## src/rtl/pm_noc_fifo_endpoint.sv

```systemverilog
// NoC-clock half of the PM<->NoC async FIFO pair: owns pm_in storage and drains pm_out.
// Gray pointers cross domains through 2-FF synchronizers; all state is on clk_noc_i.
module pm_noc_fifo_endpoint #(
  parameter int unsigned PACKET_SIZE = 128,
  parameter int unsigned AWIDTH      = 2
) (
  input  logic                   clk_noc_i,
  input  logic                   reset_noc_i,
  input  logic                   noc_rx_valid_i,
  input  logic [PACKET_SIZE-1:0] noc_rx_data_i,
  output logic                   noc_rx_ready_o,
  output logic [PACKET_SIZE-1:0] noc_fifo_pm_in_data_o,
  input  logic [AWIDTH:0]        noc_fifo_pm_in_raddr_i,
  output logic [AWIDTH:0]        noc_fifo_pm_in_waddr_o,
  input  logic [PACKET_SIZE-1:0] noc_fifo_pm_out_data_i,
  output logic [AWIDTH:0]        noc_fifo_pm_out_raddr_o,
  input  logic [AWIDTH:0]        noc_fifo_pm_out_waddr_i,
  output logic                   noc_tx_valid_o,
  output logic [PACKET_SIZE-1:0] noc_tx_data_o,
  input  logic                   noc_tx_ready_i
);

  localparam int unsigned DEPTH = 1 << AWIDTH;
  typedef logic [AWIDTH:0] ptr_t;
  // Full pattern: top two gray bits inverted relative to the synced read pointer.
  localparam ptr_t FULL_MASK = ptr_t'(3) << (AWIDTH - 1);

  function automatic ptr_t bin2gray(input ptr_t b);
    return b ^ (b >> 1);
  endfunction

  function automatic ptr_t gray2bin(input ptr_t g);
    ptr_t b;
    b = g;
    for (int unsigned i = 1; i <= AWIDTH; i++) begin
      b = b ^ (g >> i);
    end
    return b;
  endfunction

  // ---------------- write side (pm_in FIFO) ----------------
  logic [PACKET_SIZE-1:0] mem_q [DEPTH];
  ptr_t wptr_q, wptr_d;
  ptr_t waddr_q, waddr_d;
  ptr_t rsync1_q, rsync2_q;
  ptr_t pm_rbin;
  logic full;
  logic push;

  assign full    = (waddr_q == (rsync2_q ^ FULL_MASK));
  assign push    = noc_rx_valid_i & ~full;
  assign pm_rbin = gray2bin(noc_fifo_pm_in_raddr_i);

  always_comb begin
    wptr_d  = wptr_q;
    waddr_d = waddr_q;
    if (push) begin
      wptr_d  = wptr_q + ptr_t'(1);
      waddr_d = bin2gray(wptr_d);
    end
  end

  always_ff @(posedge clk_noc_i) begin
    if (reset_noc_i) begin
      wptr_q   <= '0;
      waddr_q  <= '0;
      rsync1_q <= '0;
      rsync2_q <= '0;
    end else begin
      wptr_q   <= wptr_d;
      waddr_q  <= waddr_d;
      rsync1_q <= noc_fifo_pm_in_raddr_i;
      rsync2_q <= rsync1_q;
    end
  end

  // Storage is not reset; the write lands on the same edge the gray pointer advances.
  always_ff @(posedge clk_noc_i) begin
    if (!reset_noc_i && push) begin
      mem_q[wptr_q[AWIDTH-1:0]] <= noc_rx_data_i;
    end
  end

  assign noc_rx_ready_o         = ~full;
  assign noc_fifo_pm_in_waddr_o = waddr_q;
  assign noc_fifo_pm_in_data_o  = mem_q[pm_rbin[AWIDTH-1:0]];

  // ---------------- read side (pm_out FIFO) ----------------
  ptr_t rptr_q, rptr_d;
  ptr_t raddr_q, raddr_d;
  ptr_t wsync1_q, wsync2_q;
  logic                   tx_valid_q, tx_valid_d;
  logic [PACKET_SIZE-1:0] tx_data_q, tx_data_d;
  logic empty;
  logic load;

  assign empty = (raddr_q == wsync2_q);
  assign load  = ~empty & (~tx_valid_q | noc_tx_ready_i);

  always_comb begin
    rptr_d     = rptr_q;
    raddr_d    = raddr_q;
    tx_valid_d = tx_valid_q;
    tx_data_d  = tx_data_q;
    if (load) begin
      tx_data_d  = noc_fifo_pm_out_data_i;
      tx_valid_d = 1'b1;
      rptr_d     = rptr_q + ptr_t'(1);
      raddr_d    = bin2gray(rptr_d);
    end else if (noc_tx_ready_i) begin
      tx_valid_d = 1'b0;
    end
  end

  always_ff @(posedge clk_noc_i) begin
    if (reset_noc_i) begin
      rptr_q     <= '0;
      raddr_q    <= '0;
      wsync1_q   <= '0;
      wsync2_q   <= '0;
      tx_valid_q <= 1'b0;
      tx_data_q  <= '0;
    end else begin
      rptr_q     <= rptr_d;
      raddr_q    <= raddr_d;
      wsync1_q   <= noc_fifo_pm_out_waddr_i;
      wsync2_q   <= wsync1_q;
      tx_valid_q <= tx_valid_d;
      tx_data_q  <= tx_data_d;
    end
  end

  assign noc_fifo_pm_out_raddr_o = raddr_q;
  assign noc_tx_valid_o          = tx_valid_q;
  assign noc_tx_data_o           = tx_data_q;

endmodule

```

## config.mk

```make
export PLATFORM = asap7
export DESIGN_NAME = pm_noc_fifo_endpoint
export DESIGN_NICKNAME = d
export VERILOG_FILES = /design/src/rtl/pm_noc_fifo_endpoint.sv
export SDC_FILE = /design/constraint.sdc
export NUM_CORES = 1
export LEC_CHECK = 0
export ABC_AREA = 1
export BUFFER_PORTS_ARGS = -buffer_cell BUFx2_ASAP7_75t_R
export CAP_MARGIN = 20
export CORE_MARGIN = 1.5
export CORE_UTILIZATION = 63
export CORNER = TC
export DETAILED_ROUTE_END_ITERATION = 12
export PLACE_DENSITY = 0.95
export SLEW_MARGIN = 20
export SYNTH_ARGS = -nofsm -noshare
export SYNTH_HDL_FRONTEND = slang
export SYNTH_SLANG_ARGS = --single-unit
```

## constraint.sdc

```tcl
# times in ps, capacitances in fF
create_clock -name clk_noc_i -period 480 [get_ports clk_noc_i]
set_input_delay 48 -clock clk_noc_i [delete_from_list [all_inputs] [get_ports clk_noc_i]]
set_output_delay 48 -clock clk_noc_i [all_outputs]
set_load 2 [all_outputs]
```

## asap7_excerpts/config.mk

```make
# Some lines of asap7/config.mk
# A value set with ?= is a default, which the design's own settings replace.
export DONT_USE_CELLS          = *x1p*_ASAP7* *xp*_ASAP7*
export DONT_USE_CELLS          += SDF* ICG*
export MIN_ROUTING_LAYER       ?= M2
export MIN_CLK_ROUTING_LAYER   ?= M4
export MAX_ROUTING_LAYER       ?= M7
```

## asap7_excerpts/tech.lef

```lef
# Some lines of asap7/lef/asap7_tech_1x_201209.lef
LAYER M1
  TYPE ROUTING ;
  DIRECTION VERTICAL ;
  PITCH 0.036 ;
  WIDTH 0.018 ;
END M1
LAYER M2
  TYPE ROUTING ;
  DIRECTION HORIZONTAL ;
  WIDTH 0.018 ;
  PITCH 0.045 0.036 ;
END M2
LAYER M3
  TYPE ROUTING ;
  DIRECTION VERTICAL ;
  PITCH 0.036 ;
  WIDTH 0.018 ;
END M3
LAYER M4
  TYPE ROUTING ;
  DIRECTION HORIZONTAL ;
  PITCH 0.048 ;
  WIDTH 0.024 ;
END M4
LAYER M5
  TYPE ROUTING ;
  DIRECTION VERTICAL ;
  PITCH 0.048 ;
  WIDTH 0.024 ;
END M5
LAYER M6
  TYPE ROUTING ;
  DIRECTION HORIZONTAL ;
  PITCH 0.064 ;
  WIDTH 0.032 ;
END M6
LAYER M7
  TYPE ROUTING ;
  DIRECTION VERTICAL ;
  PITCH 0.064 ;
  WIDTH 0.032 ;
  TYPE ROUTING ;
  DIRECTION VERTICAL ;
END M7
# Some lines of asap7/lef/asap7sc7p5t_28_R_1x_220121a.lef
SITE asap7sc7p5t
  CLASS CORE ;
  SIZE 0.054 BY 0.270 ;
END asap7sc7p5t
```

## asap7_excerpts/setRC.tcl

```tcl
# Some lines of asap7/setRC.tcl
# Resistance in kohm and capacitance in fF, per um of wire. Final timing uses extracted values instead.
set_layer_rc -layer M2 -resistance 4.62311E-02 -capacitance 1.84542E-01
set_layer_rc -layer M3 -resistance 3.63251E-02 -capacitance 1.53955E-01
set_layer_rc -layer M4 -resistance 2.03083E-02 -capacitance 1.89434E-01
set_layer_rc -layer M5 -resistance 1.93005E-02 -capacitance 1.71593E-01
set_layer_rc -layer M6 -resistance 1.18619E-02 -capacitance 1.76146E-01
set_layer_rc -layer M7 -resistance 1.25311E-02 -capacitance 1.47030E-01
set_wire_rc -signal -resistance 3.23151E-02 -capacitance 1.73323E-01
set_wire_rc -clock -resistance 5.13971E-02 -capacitance 1.44549E-01
```

## asap7_excerpts/cells.lib

```liberty
/* Parts of the Liberty data used for synthesis and timing (excerpt, values as in the source). It
   holds, for a selection of cell families, the type with the most instances after synthesis of the
   first run. Some cells of the worst setup path after synthesis of the first run are included.
   Delay tables are given for some arcs of that path, cut to the rows and columns near its slews and
   loads. Where several tables fit an arc's edges, the slowest sets its delay; tables that set no
   delay on this path are left out. The other tables are samples, cut to their first index points.
   Units and nominal conditions, the same in each file, are given once. Everything else is left out.
   */
/* asap7/lib/NLDM/asap7sc7p5t_AO_RVT_TT_nldm_211120.lib.gz */
library (asap7sc7p5t_AO_RVT_TT_nldm_211120) {
  delay_model : table_lookup;
  capacitive_load_unit (1,ff);
  leakage_power_unit : "1pW";
  time_unit : "1ps";
  voltage_unit : "1V";
  nom_temperature : 25;
  nom_voltage : 0.7;
  operating_conditions (PVT_0P7V_25C) {
    process : 1;
    temperature : 25;
    voltage : 0.7;
  }
  cell (AO21x1_ASAP7_75t_R) {
    area : 0.08748;
    leakage_power () {
      value : 121.333;
    }
    pin (Y) {
      direction : output;
      function : "(A1 * A2) + (B)";
      max_capacitance : 46.08;
    }
    pin (A1) {
      direction : input;
      capacitance : 0.556025;
      rise_capacitance : 0.556025;
      fall_capacitance : 0.547479;
    }
    pin (A2) {
      direction : input;
      capacitance : 0.57002;
      rise_capacitance : 0.57002;
      fall_capacitance : 0.56961;
    }
    pin (B) {
      direction : input;
      capacitance : 0.570737;
      rise_capacitance : 0.56451;
      fall_capacitance : 0.570737;
    }
  }
}
/* asap7/lib/NLDM/asap7sc7p5t_INVBUF_RVT_TT_nldm_220122.lib.gz */
library (asap7sc7p5t_INVBUF_RVT_TT_nldm_211120) {
  cell (INVx1_ASAP7_75t_R) {
    area : 0.04374;
    leakage_power () {
      value : 51.1588;
    }
    pin (Y) {
      direction : output;
      function : "!A";
      max_capacitance : 46.08;
    }
    pin (A) {
      direction : input;
      capacitance : 0.619928;
      rise_capacitance : 0.619928;
      fall_capacitance : 0.619647;
    }
  }
}
/* asap7/lib/NLDM/asap7sc7p5t_OA_RVT_TT_nldm_211120.lib.gz */
library (asap7sc7p5t_OA_RVT_TT_nldm_211120) {
  power_lut_template (power_template_7x7_x1) {
    variable_1 : input_transition_time;
    variable_2 : total_output_net_capacitance;
  }
  cell (OAI21x1_ASAP7_75t_R) {
    area : 0.11664;
    leakage_power () {
      value : 140.085;
    }
    pin (Y) {
      direction : output;
      function : "(!A1 * !A2) + (!B)";
      max_capacitance : 46.08;
      internal_power () {
        related_pin : "B";
        when : "(!A1 * A2)";
        rise_power (power_template_7x7_x1) {
          index_1 ("5, 10");
          index_2 ("0.72, 1.44");
          values ( \
            "0.340016, 0.343668", \
            "0.330112, 0.336726" \
          );
        }
      }
    }
    pin (A1) {
      direction : input;
      capacitance : 1.1124;
      rise_capacitance : 1.1124;
      fall_capacitance : 1.09705;
    }
    pin (A2) {
      direction : input;
      capacitance : 0.952497;
      rise_capacitance : 0.952497;
      fall_capacitance : 0.952422;
    }
    pin (B) {
      direction : input;
      capacitance : 1.25069;
      rise_capacitance : 1.24855;
      fall_capacitance : 1.25069;
    }
  }
}
/* asap7/lib/NLDM/asap7sc7p5t_SEQ_RVT_TT_nldm_220123.lib */
library (asap7sc7p5t_SEQ_RVT_TT_nldm_220123) {
  lu_table_template (delay_template_7x7) {
    variable_1 : input_net_transition;
    variable_2 : total_output_net_capacitance;
  }
  power_lut_template (passive_power_template_7x1) {
    variable_1 : input_transition_time;
  }
  cell (DFFHQNx1_ASAP7_75t_R) {
    area : 0.2916;
    leakage_power () {
      value : 229.737;
    }
    pin (QN) {
      direction : output;
      function : "IQN";
      max_capacitance : 46.08;
      timing () {
        related_pin : "CLK";
        timing_sense : non_unate;
        timing_type : rising_edge;
        cell_fall (delay_template_7x7) {
          index_1 ("5, 10");
          index_2 ("1.44, 2.88, 5.76");
          values ( \
            "50.6291, 58.9449, 71.3712", \
            "52.3665, 60.6831, 73.1098" \
          );
        }
      }
    }
    pin (CLK) {
      direction : input;
      capacitance : 0.474736;
      rise_capacitance : 0.474467;
      fall_capacitance : 0.474736;
      internal_power () {
        when : "(!D * !QN)";
        fall_power (passive_power_template_7x1) {
          index_1 ("5, 10, 20");
          values ( \
            "0.573837, 0.570405, 0.564506" \
          );
        }
      }
    }
    pin (D) {
      direction : input;
      capacitance : 0.558822;
      rise_capacitance : 0.558822;
      fall_capacitance : 0.555706;
    }
    ff (IQN,IQNN) {
      clocked_on : "CLK";
      next_state : "!D";
    }
  }
}
/* asap7/lib/NLDM/asap7sc7p5t_SIMPLE_RVT_TT_nldm_211120.lib.gz */
library (asap7sc7p5t_SIMPLE_RVT_TT_nldm_211120) {
  lu_table_template (delay_template_7x7_x1) {
    variable_1 : input_net_transition;
    variable_2 : total_output_net_capacitance;
  }
  cell (NAND2x1_ASAP7_75t_R) {
    area : 0.08748;
    leakage_power () {
      value : 91.2355;
    }
    pin (Y) {
      direction : output;
      function : "(!A) + (!B)";
      max_capacitance : 46.08;
      timing () {
        related_pin : "B";
        timing_sense : negative_unate;
        timing_type : combinational;
        cell_rise (delay_template_7x7_x1) {
          index_1 ("5, 10, 20");
          index_2 ("0.72, 1.44");
          values ( \
            "8.419, 11.4826", \
            "10.162, 13.1686", \
            "13.3084, 16.7799" \
          );
        }
      }
    }
    pin (A) {
      direction : input;
      capacitance : 0.990183;
      rise_capacitance : 0.990183;
      fall_capacitance : 0.953971;
    }
    pin (B) {
      direction : input;
      capacitance : 0.990331;
      rise_capacitance : 0.988843;
      fall_capacitance : 0.990331;
    }
  }
  cell (NOR2x2_ASAP7_75t_R) {
    area : 0.1458;
    pin (Y) {
      direction : output;
      function : "(!A * !B)";
      max_capacitance : 92.16;
      timing () {
        related_pin : "B";
        timing_sense : negative_unate;
        timing_type : combinational;
        cell_rise (delay_template_7x7_x1) {
          index_1 ("20, 40, 80, 160");
          index_2 ("2.88, 5.76, 11.52");
          values ( \
            "16.01, 21.7877, 33.1574", \
            "20.4957, 27.949, 39.6375", \
            "26.5314, 36.6688, 52.0416", \
            "34.1195, 47.5992, 68.4126" \
          );
        }
      }
    }
    pin (A) {
      direction : input;
      capacitance : 1.93079;
      rise_capacitance : 1.86264;
      fall_capacitance : 1.93079;
    }
    pin (B) {
      direction : input;
      capacitance : 2.05083;
      rise_capacitance : 2.05083;
      fall_capacitance : 2.04352;
    }
  }
  cell (XOR2x1_ASAP7_75t_R) {
    area : 0.17496;
    pin (Y) {
      direction : output;
      function : "(A * !B) + (!A * B)";
      max_capacitance : 46.08;
      timing () {
        related_pin : "B";
        timing_sense : positive_unate;
        timing_type : combinational;
        when : "!A";
        cell_fall (delay_template_7x7_x1) {
          index_1 ("40, 80");
          index_2 ("1.44, 2.88, 5.76");
          values ( \
            "34.7046, 37.9781, 43.6017", \
            "43.5247, 47.0368, 52.8648" \
          );
        }
      }
    }
    pin (A) {
      direction : input;
      capacitance : 1.519;
      rise_capacitance : 1.519;
      fall_capacitance : 1.50278;
    }
    pin (B) {
      direction : input;
      capacitance : 1.52258;
      rise_capacitance : 1.52258;
      fall_capacitance : 1.4808;
    }
  }
}
```

* Use of the excerpt's cells after synthesis of the first run
** Instances and area
- NAND2x1 :: count 778, total area 68.059 µm²
- DFFHQNx1 :: count 663, total area 193.331 µm²
- OAI21x1 :: count 645, total area 75.233 µm²
- INVx1 :: count 531, total area 23.226 µm²
- AO21x1 :: count 515, total area 45.052 µm²
- XOR2x1 :: count 1, total area 0.175 µm²
- NOR2x2 :: count 1, total area 0.146 µm²
- types not in the excerpt (13) :: count 906, total area 107.965 µm²
- total :: count 4040, total area 513.187 µm²

* Slew, load and delay along the worst setup path after synthesis of the first run
No wires, ideal clock.
** Launch
- Kind :: flip-flop to flip-flop
- Clock arrival at the launching flip-flop :: 0.0 ps
** Arcs
- DFFHQNx1 :: pins CLK->QN, edge in and out rise->fall, input slew 0.0 ps, load capacitance 4.16 fF, cell delay 62.7 ps, arrival at the output 62.7 ps
- XOR2x1 :: pins B->Y, edge in and out fall->fall, input slew 43.1 ps, load capacitance 3.02 fF, cell delay 38.9 ps, arrival at the output 101.7 ps
- NAND2x1 :: pins A->Y, edge in and out fall->rise, input slew 32.1 ps, load capacitance 0.95 fF, cell delay 20.3 ps, arrival at the output 122.0 ps
- OAI21x1 :: pins A2->Y, edge in and out rise->fall, input slew 20.7 ps, load capacitance 6.99 fF, cell delay 29.7 ps, arrival at the output 151.7 ps
- NOR2x2 :: pins B->Y, edge in and out fall->rise, input slew 48.2 ps, load capacitance 3.17 fF, cell delay 22.5 ps, arrival at the output 174.2 ps
- BUFx3 :: pins A->Y, edge in and out rise->rise, input slew 28.0 ps, load capacitance 10.27 fF, cell delay 35.3 ps, arrival at the output 209.5 ps
- BUFx3 :: pins A->Y, edge in and out rise->rise, input slew 34.2 ps, load capacitance 12.92 fF, cell delay 40.5 ps, arrival at the output 250.0 ps
- NAND3x1 :: pins A->Y, edge in and out rise->fall, input slew 41.9 ps, load capacitance 0.99 fF, cell delay 14.6 ps, arrival at the output 264.7 ps
- NAND2x1 :: pins B->Y, edge in and out fall->rise, input slew 18.6 ps, load capacitance 0.56 fF, cell delay 12.1 ps, arrival at the output 276.8 ps
** End of the path
- Data arrival time :: 276.8 ps
- Required time :: 459.4 ps
- Setup slack :: 182.6 ps

==> results of run 1 <==
==> placed cells by master (no fill, tap or decap) <==
cell | Yosys | final
AOI21x1 | 135 | 135
INVx4 | 0 | 5
BUFx2 | 287 | 1102
INVx6 | 0 | 1
BUFx6f | 0 | 30
INVx5 | 0 | 2
INVx1 | 531 | 526
BUFx3 | 50 | 33
INVx3 | 0 | 5
NAND3x1 | 384 | 384
XOR2x1 | 1 | 1
BUFx24 | 0 | 12
XOR2x2 | 5 | 5
AOI211x1 | 1 | 1
BUFx8 | 0 | 6
AO21x1 | 515 | 515
BUFx16f | 0 | 35
BUFx4f | 4 | 4
NAND2x1 | 778 | 778
OA21x2 | 1 | 1
AND3x1 | 2 | 2
XNOR2x2 | 5 | 5
BUFx10 | 0 | 10
NOR2x2 | 1 | 1
INVx8 | 0 | 1
AND2x2 | 8 | 8
OAI21x1 | 645 | 645
NOR2x1 | 23 | 23
DFFHQNx1 | 663 | 663
==> cell usage after synthesis, types with 2 or more instances <==
library cell and count:
DFFHQNx1 663, BUFx2 287, AOI21x1 135, XOR2x2 5
AO21x1 515, NAND3x1 384, OAI21x1 645, INVx1 531
AND2x2 8, BUFx3 50, BUFx4f 4, AND3x1 2
NOR2x1 23, NAND2x1 778, XNOR2x2 5
==> cell type report <==
type                       instances  area, um2
clock inverter                     9      0.831
fill                            2619        205
sequential                       663        193
clock buffer                      57       15.8
tap                              263       7.67
multi-input combinational       2504        271
timing repair buffer            1175       91.8
inverter                         531       23.4
==> logic make-up (layout without fill, tap and decap cells) <==
group	after synthesis	in the layout	share of synthesized area, %
DFF	663	663	37.7
AOI/OAI and AO/OA	1297	1297	26.6
and+or+nand+nor	1196	1196	25.9
buffers and inverters	873	1772	9.57
xor gates and xnor gates	11	11	0.347
==> state kept, by name, indices dropped and copies added, names as in the netlist, 3 cells and up <==
register,count
mem_q,512
noc_tx_data_o,128
rptr_q,3
rsync1_q,3
rsync2_q,3
wptr_q,3
wsync1_q,3
wsync2_q,3
==> critical path: cells and delay by family <==
kind / cells / cell delay, ps
buf+inv: 5 / 163
compound gates: 2 / 74
simple gates: 3 / 61
==> timing repair <==
| action | in CTS | in global routing |
|---|---|---|
| endpoints found under the hold margin | 652 | 10 |
| setup endpoints to repair | 0 | 1 |
| hold buffers | 563 | 7 |
==> power by group through the flow <==
stage	clock network, mW	registers [mW]	logic, mW
after floorplan	0	2.66	1.61
after global placement	0	2.69	1.94
after detailed placement	0	2.70	1.97
after CTS	1.29	2.64	2.07
after global routing	1.34	2.67	2.22
final	1.31	2.66	2.15
==> metal layers <==
metal  vias up  share of wire (%)  track usage [%]
M1       14698                  -                -
M2       21523                 28             34.6
M5          16                4.2             4.16
M4         494                 16             5.22
M6           2              0.063           0.0433
M7           -                  0          0.00556
M3        4194                 52             36.3
==> worst max-delay path by stage <==
stage | cells after the start | startpoint | to | slack (ps)
finish | 10 | noc_fifo_pm_in_raddr_i[2] | noc_fifo_pm_in_data_o[75] | -5
global route | 10 | noc_fifo_pm_in_raddr_i[2] | noc_fifo_pm_in_data_o[75] | 9
CTS | 10 | noc_fifo_pm_in_raddr_i[2] | noc_fifo_pm_in_data_o[99] | 67
detailed placement | 9 | noc_fifo_pm_in_raddr_i[2] | noc_fifo_pm_in_data_o[103] | 83
global placement | 9 | noc_fifo_pm_in_raddr_i[1] | noc_fifo_pm_in_data_o[20] | 91
floorplan | 8 | wptr_q[2]$_SDFFE_PP0P_ | mem_q[1][100]$_DFFE_PP_ | 183
==> per-stage QoR <==
stage,instances,setup WS (ps)
after floorplan,4040,183
final,5202,-5.26
after global routing,5202,8.51
after CTS,5191,67.0
after global placement,4562,91.1
after detailed placement,4562,83.2
==> impl_summary.log, run 1 <==
[metrics] die height: 31.5 um
[metrics] startpoint of the most critical register-to-register path: wptr_q[2]$_SDFFE_PP0P_
[metrics] maximum clock path buffer count: 3
[metrics] net count of the mapped netlist: 4306
[metrics] placeable core area: 808 um2
[metrics] fraction of final layout cells with drive strength greater than 1: 25.6%
[metrics] area share of the largest cell type after synthesis: 37.7%
[metrics] nets@finish: 5178
[metrics] top cells by area in the synthesized netlist: DFFHQNx1 38%, OAI21x1 15%, NAND2x1 13%
[metrics] Total Routing Usage GR: 16.6%
[metrics] worst-case register-to-register setup slack: 67 ps
[metrics] count of unresolved DRC violations after routing: 0
[metrics] area added between synthesis and finish: 17.6%
[metrics] clock tree from TritonCTS: built
[metrics] number of levels the H-tree was split into: 2
[metrics] root buffer selected by CTS: BUFx8
[metrics] minimum clock period: 485 ps
[metrics] Netlist Area Pre-Place: 513 um2
[metrics] Critical Path Sink Type: output pin
[metrics] Worst Hold End: mem_q[1][37]$_DFFE_PP_
[metrics] final-report max-slew violation count: 0
[metrics] CP max stage delay: 64 ps
[metrics] Int Power: 3.91 mW
[metrics] Setup CP Type: in2out
[metrics] Setup crit start kind: input port
[metrics] relative contribution of combinational cells to total power: 35.2%
[metrics] later-pin clock latency in the skew report: 97 ps
[metrics] Avg Synthesized Cell Area: 0.127 um2
[metrics] drt total wl: 14400 um
[metrics] Switching Share: 36.1%
[metrics] net load switching power: 2.21 mW
[metrics] post-synthesis sequential area ratio: 37.7%
[metrics] max-cap violations: 0
[metrics] vias in the first global route: 37.8k
[metrics] cell taking the most area after synthesis: DFFHQNx1
[metrics] setup TNS: -12.0 ps
[metrics] M4 wire length: 2310 um
[metrics] number of antenna-violating nets in the routed design: 0
[metrics] Max Clk Rate: 2060 MHz
[metrics] min-delay src: noc_rx_data_i[37]
[metrics] post-route M2 wirelength: 4030 um
[metrics] required time of the critical path: 432 ps
[metrics] count of pins on the block boundary: 530
[metrics] drt initial violations: 983
[metrics] Post-CTS Setup Inserts: 0
[metrics] synth warn: 1
[metrics] final design area excluding fillers: 604 um2
[metrics] std cell rows: 105
[metrics] data arrival time of the critical path: 437 ps
[metrics] Vias per Instance: 7.87
[metrics] number of hold-slack violations in the final timing report: 0
[metrics] Die Outline Area: 995 um2
[metrics] synth unique cells: 20
[metrics] Ant. Diodes: 0
[metrics] total iterations of the first detailed-routing run: 5
[metrics] worst hold path type: in2reg
[metrics] worst slew slack as a fraction of its limit: 6.30%
[metrics] routed vias: 40.9k
[metrics] count of mapped cells out of synthesis: 4040
[metrics] global-route congestion overflow total: 0
[metrics] floorplan die width: 31.5 um
[metrics] Most Frequent Cell on Critical Path: BUFx2
[metrics] cell chain of the critical path: BUFx2 -> BUFx2 -> AND2x2 -> NOR2x1 -> BUFx24 -> BUFx24 -> AO21x1 -> AO21x1 -> NAND2x1 -> BUFx2
[metrics] destination of the worst register-to-register timing path: mem_q[2][55]$_DFFE_PP_
[metrics] top fanout value on the critical path: 84
[metrics] amount of wire on M3 after detailed routing: 7410 um
[metrics] logic depth of the worst register-to-register path: 7
[metrics] clock sinks: 663
[metrics] share of async-settable or async-resettable flops after synthesis: 0%
[metrics] maximum number of pins on one net before global-route repair: 189
[metrics] clock transition at the registers of the reported paths: 19 ps
[metrics] result of the run: complete, but fails checks
[metrics] Worst IR Drop VDD: 6.25 mV
[metrics] unrepaired setup endpoints after global routing: no
[metrics] final estimated routing congestion in global placement: 0.580
[metrics] PwrDens: 10100 mW/mm2
[metrics] mean routed wirelength per cell: 2.76 um
[metrics] hold path cells: 4
[metrics] instance area after placement: 544 um2
[metrics] PortBufs: 529
[metrics] fin crit share: 101%
[metrics] clock share of power: 21.4%
[metrics] maximum clock skew at final layout: 10.1 ps
[metrics] DP Wirelength: 7760 um
[metrics] leakage power: 482 nW
[metrics] number of CTS-inserted buffers: 37
[metrics] final standard cell utilization of the core: 74.7%
[metrics] top flip-flop cell by instance count after synthesis: DFFHQNx1
[metrics] worst hold-check slack: 3.53 ps
[metrics] initial core utilization: 63.5%
[metrics] power consumption: 6.12 mW
[metrics] transition time of the tightest slew-check pin: 300 ps
[metrics] relative contribution of sequential cells to total power: 43.4%
[metrics] final setup fails: 5
[metrics] number of instances resized during post-cts repair: 0
[metrics] wire length of the first global-routing pass: 21500 um
[metrics] master of the slowest instance on the critical path: BUFx24
[metrics] violated checks: negative setup slack
[metrics] flip-flop and latch count after synthesis: 663
[metrics] minimum setup slack in the final design: -5.26 ps
(Power assumes the default switching activity.)
==> inputs of run 2 (changes only) <==
CELL_PAD_IN_SITES_DETAIL_PLACEMENT = 1   (was unset)
CELL_PAD_IN_SITES_GLOBAL_PLACEMENT = 2   (was unset)
CORE_UTILIZATION = 40   (was 63)
MAX_ROUTING_LAYER = M5   (was unset)
PLACE_DENSITY = 0.93   (was 0.95)
==> run 2 against run 1 <==
Effect of this change:
- the flow now finishes without violations
- sequential power barely moved
- register-to-register slack improved by 5 ps
- critical path type unchanged
- largest power group unchanged
- clock power about the same
- cell area up 2.0%
- count of clock-buffer cells in the layout is 4 higher
- clock skew increased by 2.6 ps
- critical path depth up 1
- total power up 1.0%
==> impl_summary.log, run 2 (same netlist as run 1, synthesis figures left out) <==
[metrics] result of the run: completed
[metrics] maximum clock path buffer count: 3 (unchanged)
[metrics] master of the slowest instance on the critical path: AO21x1
[metrics] worst-case register-to-register setup slack: 72 ps (+5 ps)
[metrics] post-route non-filler standard cell count: 5386 (+3.5%)
[metrics] final setup fails: 0 (-5)
[metrics] required time of the critical path: 432 ps (about the same)
[metrics] mean routed wirelength per cell: 2.71 um (-1.9%)
[metrics] minimum setup slack in the final design: 32.0 ps (+37.3 ps)
[metrics] global-route congestion overflow total: 0 (unchanged)
[metrics] PortBufs: 529 (unchanged)
[metrics] leading cell type in the layout, fill and taps excluded: BUFx2
[metrics] Largest register FFs: 512 (unchanged)
[metrics] worst slew slack as a fraction of its limit: 10.1% (+3.8 points)
[metrics] PwrDens: 10000 mW/mm2 (-0.96%)
[metrics] drt total wl: 14600 um (+1.5%)
[metrics] worst hold-check slack: 13.1 ps (+9.58 ps)
[metrics] initial core utilization: 40.2% (-23 points)
[metrics] power consumption: 6.19 mW (+1.0%)
[metrics] leakage power: 497 nW (+3.1%)
[metrics] busiest layer in global routing: M3
[metrics] maximum clock skew at final layout: 12.7 ps (+2.62 ps)
[metrics] post-placement cell count: 4656 (+2.1%)
[metrics] cell chain of the critical path: BUFx2 -> BUFx2 -> AND2x2 -> NOR2x1 -> BUFx6f -> BUFx6f -> BUFx24 -> AO21x1 -> AO21x1 -> NAND2x1 -> BUFx2
[metrics] destination of the worst register-to-register timing path: mem_q[0][58]$_DFFE_PP_
[metrics] fin crit share: 93.3% (-7.8 points)
[metrics] logic depth of the worst register-to-register path: 8 (+1)
[metrics] floorplan die width: 38.8 um (+23%)
[metrics] final-report max-slew violation count: 0 (unchanged)
[metrics] transition time of the tightest slew-check pin: 288 ps (-12.0 ps)
[metrics] final standard cell utilization of the core: 48.3% (-26 points)
[metrics] number of instances resized during post-cts repair: 0 (unchanged)
[metrics] min-delay src: noc_rx_data_i[119]
[metrics] Setup CP Type: in2out
[metrics] vias in the first global route: 37.3k (-1.3%)
[metrics] top library cells by usage in the layout, fill and taps aside: 1193 x BUFx2, 778 x NAND2x1, 663 x DFFHQNx1, 645 x OAI21x1, 526 x INVx1
[metrics] area added between synthesis and finish: 20.0%
[metrics] setup TNS: 0 ps (+12.0 ps)
[metrics] Most Frequent Cell on Critical Path: BUFx2
[metrics] Top delay family on crit path: buffers and inverters
[metrics] clock sinks: 663 (unchanged)
[metrics] worst hold path type: in2reg
[metrics] Ant. Diodes: 0 (unchanged)
[metrics] worst-case setup slack after placement: 95.6 ps (+12.4 ps)
[metrics] top fanout value on the critical path: 66 (-21%)
[metrics] Total Routing Usage GR: 14.6% (-2.0 points)
[metrics] number of hold-slack violations in the final timing report: 0 (unchanged)
[metrics] maximum number of pins on one net before global-route repair: 108 (-43%)
[metrics] clock transition at the registers of the reported paths: 16 ps (-3 ps)
[metrics] Global Route M3 Usage: 24.7% (-12 points)
[metrics] final design area excluding fillers: 616 um2 (+2.0%)
[metrics] clock tree from TritonCTS: built
[metrics] number of CTS-inserted buffers: 39 (+5.4%)
[metrics] hold bufs inserted after CTS: 657 (+17%)
[metrics] Worst IR Drop VDD: 4.17 mV (-33%)
[metrics] Die Outline Area: 0.00151 mm2 (+51%)
[metrics] Setup crit start kind: input port
[metrics] Post-CTS Setup Inserts: 0 (unchanged)
[metrics] final estimated routing congestion in global placement: 0.608 (+4.8%)
[metrics] drt initial violations: 569 (-42%)
[metrics] max-cap violations: 0 (unchanged)
[metrics] unrepaired setup endpoints after global routing: no
[metrics] hold path cells: 5 (+1)
[metrics] root buffer selected by CTS: BUFx8
[metrics] count of pins on the block boundary: 530 (unchanged)
[metrics] fraction of final layout cells with drive strength greater than 1: 27.3% (+1.7 points)
[metrics] startpoint of the most critical register-to-register path: wptr_q[2]$_SDFFE_PP0P_
[metrics] std cell rows: 132 (+26%)
[metrics] minimum clock period: 448 ps (-37.3 ps)
[metrics] number of antenna-violating nets in the routed design: 0 (unchanged)
[metrics] die height: 38.8 um (+23%)
[metrics] Critical Path Sink Type: output pin
[metrics] M4 Track Usage GR: 2.32% (-2.9 points)
[metrics] placeable core area: 0.00128 mm2 (+58%)
[metrics] CP max stage delay: 44 ps (-20 ps)
[metrics] count of unresolved DRC violations after routing: 0 (unchanged)
[metrics] instance area after placement: 549 um2 (+0.95%)
[metrics] number of buffer and inverter instances along the worst setup path: 6 (+1)
[metrics] data arrival time of the critical path: 400 ps (-37 ps)
[metrics] nets@finish: 5294 (+2.2%)
[metrics] Vias per Instance: 7.26 (-7.7%)
[metrics] Worst Hold End: mem_q[0][119]$_DFFE_PP_
[metrics] wire length of the first global-routing pass: 21700 um (+1.1%)
[metrics] later-pin clock latency in the skew report: 103 ps (+7 ps)
[metrics] number of levels the H-tree was split into: 2 (unchanged)
[metrics] DP Wirelength: 9070 um (+17%)
[metrics] routed vias: 39.1k (-4.5%)
[metrics] total iterations of the first detailed-routing run: 5 (unchanged)
[metrics] Global Route M2 Usage: 24.3% (-10 points)
[metrics] Max Clk Rate: 2230 MHz (+8.3%)
[run 2: report_power, final]
part	switching, mW	internal [mW]	total [mW]
clock	0.613	0.685	1.30
sequential	0.252	2.40	2.65
combinational	1.34	0.898	2.24
[run 2: cell type report]
type | instances | area, um2
Fill cell | 8520 | 660
Multi-Input combinational cell | 2504 | 271
Sequential cell | 663 | 193
Timing Repair Buffer | 1289 | 102
Inverter | 531 | 23.4
Clock buffer | 61 | 15.6
Tap cell | 331 | 9.65
Clock inverter | 7 | 1.20
[run 2: metal layers]
metal	share of wire [%]	up-vias	routed length, um
M5	3.6	0	526
M1	-	14930	-
M3	52	1969	7600
M6	0	0	0
M4	8.2	357	1200
M7	0	-	0
M2	36	21847	5260
[run 2: worst reg2reg max path, stage delays in order (launching register included)]
cell	delay (ps)
DFFHQNx1	77
XOR2x1	41
NAND2x1	16
OAI21x1	42
NOR2x1	34
BUFx6f	31
BUFx10	50
NAND2x1	84
OAI21x1	17
[run 2: how the worst max path moves through the flow]
stage / from / to / slack, ps / cells after the start
2_1_floorplan: wptr_q[2]$_SDFFE_PP0P_ / mem_q[1][100]$_DFFE_PP_ / 183 / 8
3_3_place_gp: noc_fifo_pm_in_raddr_i[1] / noc_fifo_pm_in_data_o[83] / 84 / 9
3_5_place_dp: noc_fifo_pm_in_raddr_i[1] / noc_fifo_pm_in_data_o[18] / 96 / 9
4_1_cts: noc_fifo_pm_in_raddr_i[1] / noc_fifo_pm_in_data_o[83] / 67 / 10
5_1_grt: noc_fifo_pm_in_raddr_i[2] / noc_fifo_pm_in_data_o[66] / 34 / 11
6_report: noc_fifo_pm_in_raddr_i[2] / noc_fifo_pm_in_data_o[66] / 32 / 11
==> inputs of run 3 (changes only) <==
ABC_AREA = unset   (was 1)
PLACE_DENSITY = 0.95   (was 0.93)
==> run 3 against run 2 <==
Effect of this change:
- register-to-register slack better by 5 ps
- die area down 15%
- clock power down 5%
- critical endpoint is now noc_rx_ready_o
- setup slack worse by 15 ps
- sequential power increased by 6%
- synthesized cell count shrank 14%
- clock skew fell by 1.4 ps
==> impl_summary.log, run 3 <==
[metrics] post-synthesis sequential area ratio: 44.7% (+7.0 points)
[metrics] max-cap violations: 0 (unchanged)
[metrics] fin crit share: 96.4% (+3.1 points)
[metrics] final setup fails: 0 (unchanged)
[metrics] leading cell type in the layout, fill and taps excluded: BUFx2
[metrics] required time of the critical path: 432 ps (about the same)
[metrics] Setup CP Type: reg2out
[metrics] Setup crit start kind: flip-flop
[metrics] flip-flop and latch count after synthesis: 663 (unchanged)
[metrics] clock tree from TritonCTS: built
[metrics] final standard cell utilization of the core: 48.4% (+0.12 points)
[metrics] worst-case register-to-register setup slack: 77 ps (+5 ps)
[metrics] maximum clock skew at final layout: 11.3 ps (-1.37 ps)
[metrics] top library cells by usage in the layout, fill and taps aside: 1107 x BUFx2, 663 x DFFHQNx1, 649 x AO21x1, 523 x INVx1, 387 x AND3x1
[metrics] share of async-settable or async-resettable flops after synthesis: 0% (unchanged)
[metrics] master of the slowest instance on the critical path: DFFHQNx1
[metrics] clock sinks: 663 (unchanged)
[metrics] wire length of the first global-routing pass: 19100 um (-12%)
[metrics] logic depth of the worst register-to-register path: 6 (-2)
[metrics] power consumption: 6.18 mW (-0.11%)
[metrics] maximum number of pins on one net before global-route repair: 143 (+32%)
[metrics] CP max stage delay: 67 ps (+23 ps)
[metrics] final estimated routing congestion in global placement: 0.595 (-2.2%)
[metrics] count leader, synth: DFFHQNx1
[metrics] combined flip-flop and latch cell area: 193 um2 (unchanged)
[metrics] drt initial violations: 849 (+49%)
[metrics] std cell rows: 121 (-8.3%)
[metrics] root buffer selected by CTS: BUFx8
[metrics] fillcell total: 7392 (-13%)
[metrics] area share of the largest cell type after synthesis: 44.7% (+7.0 points)
[metrics] Total Routing Usage GR: 15.1% (+0.56 points)
[metrics] worst slew slack as a fraction of its limit: 10.4% (+0.34 points)
[metrics] PortBufs: 529 (unchanged)
[metrics] Worst Hold End: mem_q[2][56]$_DFFE_PP_
[metrics] initial core utilization: 40.3% (+0.087 points)
[metrics] mean routed wirelength per cell: 2.73 um (+0.73%)
[metrics] min-delay src: noc_rx_data_i[56]
[metrics] DP Wirelength: 7390 um (-18%)
[metrics] count of pins on the block boundary: 530 (unchanged)
[metrics] routed vias: 35.1k (-10%)
[metrics] final-report max-slew violation count: 0 (unchanged)
[metrics] cell chain of the critical path: XNOR2x1 -> NAND3x2 -> BUFx10 -> BUFx24 -> BUFx2
[metrics] area added between synthesis and finish: 20.0% (about the same)
[metrics] minimum clock period: 463 ps (+14.9 ps)
[metrics] Netlist Area Pre-Place: 432 um2 (-16%)
[metrics] data arrival time of the critical path: 415 ps (+15 ps)
[metrics] destination of the worst register-to-register timing path: mem_q[1][52]$_DFFE_PP_
[metrics] instance area after placement: 461 um2 (-16%)
[metrics] count of unresolved DRC violations after routing: 0 (unchanged)
[metrics] Avg Synthesized Cell Area: 0.124 um2 (-2.0%)
[metrics] Vias per Instance: 7.44 (+2.5%)
[metrics] number of buffer and inverter instances along the worst setup path: 3 (-3)
[metrics] global-route congestion overflow total: 0 (unchanged)
[metrics] fraction of final layout cells with drive strength greater than 1: 40.5% (+13 points)
[metrics] worst hold-check slack: 6.89 ps (-6.22 ps)
[metrics] clock transition at the registers of the reported paths: 23 ps (+6 ps)
[metrics] total iterations of the first detailed-routing run: 4 (-1)
[metrics] Multi-input gate area: 189 um2 (-30%)
[metrics] transition time of the tightest slew-check pin: 287 ps (-1.09 ps)
[metrics] number of hold-slack violations in the final timing report: 0 (unchanged)
[metrics] setup TNS: 0 ps (unchanged)
[metrics] top fanout value on the critical path: 79 (+20%)
[metrics] Die Outline Area: 0.00129 mm2 (-15%)
[metrics] later-pin clock latency in the skew report: 100 ps (-4 ps)
[metrics] die height: 35.9 um (-7.6%)
[metrics] top flip-flop cell by instance count after synthesis: DFFHQNx1
[metrics] leakage power: 464 nW (-6.8%)
[metrics] Largest register FFs: 512 (unchanged)
[metrics] Top delay family on crit path: buffers and inverters
[metrics] number of CTS-inserted buffers: 39 (unchanged)
[metrics] top cells by area in the synthesized netlist: DFFHQNx1 45%, AO21x1 13%, AND3x1 7.8%
[metrics] maximum clock path buffer count: 3 (unchanged)
[metrics] Max Clk Rate: 2160 MHz (-3.2%)
[metrics] placeable core area: 0.00107 mm2 (-16%)
[metrics] cell taking the most area after synthesis: DFFHQNx1
[metrics] number of levels the H-tree was split into: 2 (unchanged)
[metrics] vias in the first global route: 32.9k (-12%)
[metrics] Ant. Diodes: 0 (unchanged)
[metrics] nets@finish: 4657 (-12%)
[metrics] startpoint of the most critical register-to-register path: noc_fifo_pm_in_waddr_o[0]$_SDFFE_PP0P_
[metrics] count of mapped cells out of synthesis: 3473 (-14%)
[metrics] Worst IR Drop VDD: 7.14 mV (+71%)
[metrics] worst hold path type: in2reg
[metrics] number of antenna-violating nets in the routed design: 0 (unchanged)
[metrics] result of the run: completed
[metrics] PwrDens: 11900 mW/mm2 (+19%)
[metrics] drt total wl: 12900 um (-12%)
[metrics] final design area excluding fillers: 519 um2 (-16%)
[metrics] synth unique cells: 32 (+60%)
[metrics] hold path cells: 4 (-1)
[metrics] synth warn: 1 (unchanged)
[metrics] most used standard cells in the synthesized netlist: 663 x DFFHQNx1, 649 x AO21x1, 524 x INVx1, 387 x AND3x1, 261 x OA211x2
[metrics] floorplan die width: 35.9 um (-7.6%)
[metrics] Critical Path Sink Type: output pin
[metrics] net count of the mapped netlist: 3739 (-13%)
## run 3: changes by cell type in the layout (fill, tap and decap cells not counted), moves of 86 or more
cell     before   now
AND2x2        8   140
AND3x1        2   387
AO21x1      515   649
AO21x2        0   120
BUFx2      1193  1107
NAND2x1     778   260
NAND3x1     384     1
OA211x2       0   261
OAI21x1     645     2
## run 3: stage by stage
stage	cells	setup slack, ps
after detailed placement	4071	91.9
after CTS	4713	13.3
after global placement	4071	93.0
final	4719	17.1
after floorplan	3473	212
after global routing	4719	-1.37
## run 3: worst max-delay path by stage
stage	from	end	slack [ps]	depth (start not counted)
3_3_place_gp	noc_fifo_pm_in_waddr_o[0]$_SDFFE_PP0P_	mem_q[1][23]$_DFFE_PP_	93	5
4_1_cts	noc_fifo_pm_in_waddr_o[0]$_SDFFE_PP0P_	noc_rx_ready_o	13	4
5_1_grt	noc_fifo_pm_in_waddr_o[0]$_SDFFE_PP0P_	noc_rx_ready_o	-1	5
6_report	noc_fifo_pm_in_waddr_o[0]$_SDFFE_PP0P_	noc_rx_ready_o	17	5
2_1_floorplan	noc_fifo_pm_in_raddr_i[1]	noc_fifo_pm_in_data_o[10]	212	6
3_5_place_dp	noc_fifo_pm_in_waddr_o[0]$_SDFFE_PP0P_	mem_q[1][24]$_DFFE_PP_	92	5
## run 3: per-layer routing
| layer | track usage, % | wire length, um | up-vias |
|---|---|---|---|
| M7 | - | 0 | - |
| M6 | - | 0 | 0 |
| M5 | 2.66 | 523 | 0 |
| M4 | 2.77 | 1230 | 398 |
| M3 | 24.9 | 6380 | 2040 |
| M2 | 25.9 | 4740 | 19413 |
| M1 | - | - | 13278 |
## run 3: cell families after synthesis
logic type                count (synthesis)  share of synthesized area [%]
AOI/OAI and AO/OA                      1164                           26.7
and+or+nand+nor                         807                           16.5
xor gates and xnor gates                 12                          0.449
buffers and inverters                   827                           11.7
DFF                                     663                           44.7
## run 3: what timing repair did
action,CTS,global route
hold endpoints to repair,654,1
setup endpoints to repair,1,1
cloned,1,0
hold buffers,575,1
setup buffers,0,4
pin swaps,1,1
resized for setup,0,0
## run 3: final cells by class
class | instances | area share, %
inverter | 525 | 4.44
clock buffer | 58 | 2.80
timing repair buffer | 1178 | 17.3
sequential | 663 | 37.3
multi-input combinational | 1984 | 36.3
clock inverter | 8 | 0.140
tap | 303 | 1.70
## run 3: worst register-to-register path, stage by stage (launching register included)
cell and delay [ps]:
DFFHQNx1 67, XNOR2x1 43, NAND3x2 43, BUFx3 37, BUFx6f 30, AND3x1 144, AO21x2 19
## run 3: power breakdown
group	total (mW)	internal [mW]	leakage, nW	switching, mW
Clock	1.23	0.632	23.1	0.598
Combinational	2.14	1.08	290	1.06
Sequential	2.81	2.54	151	0.263
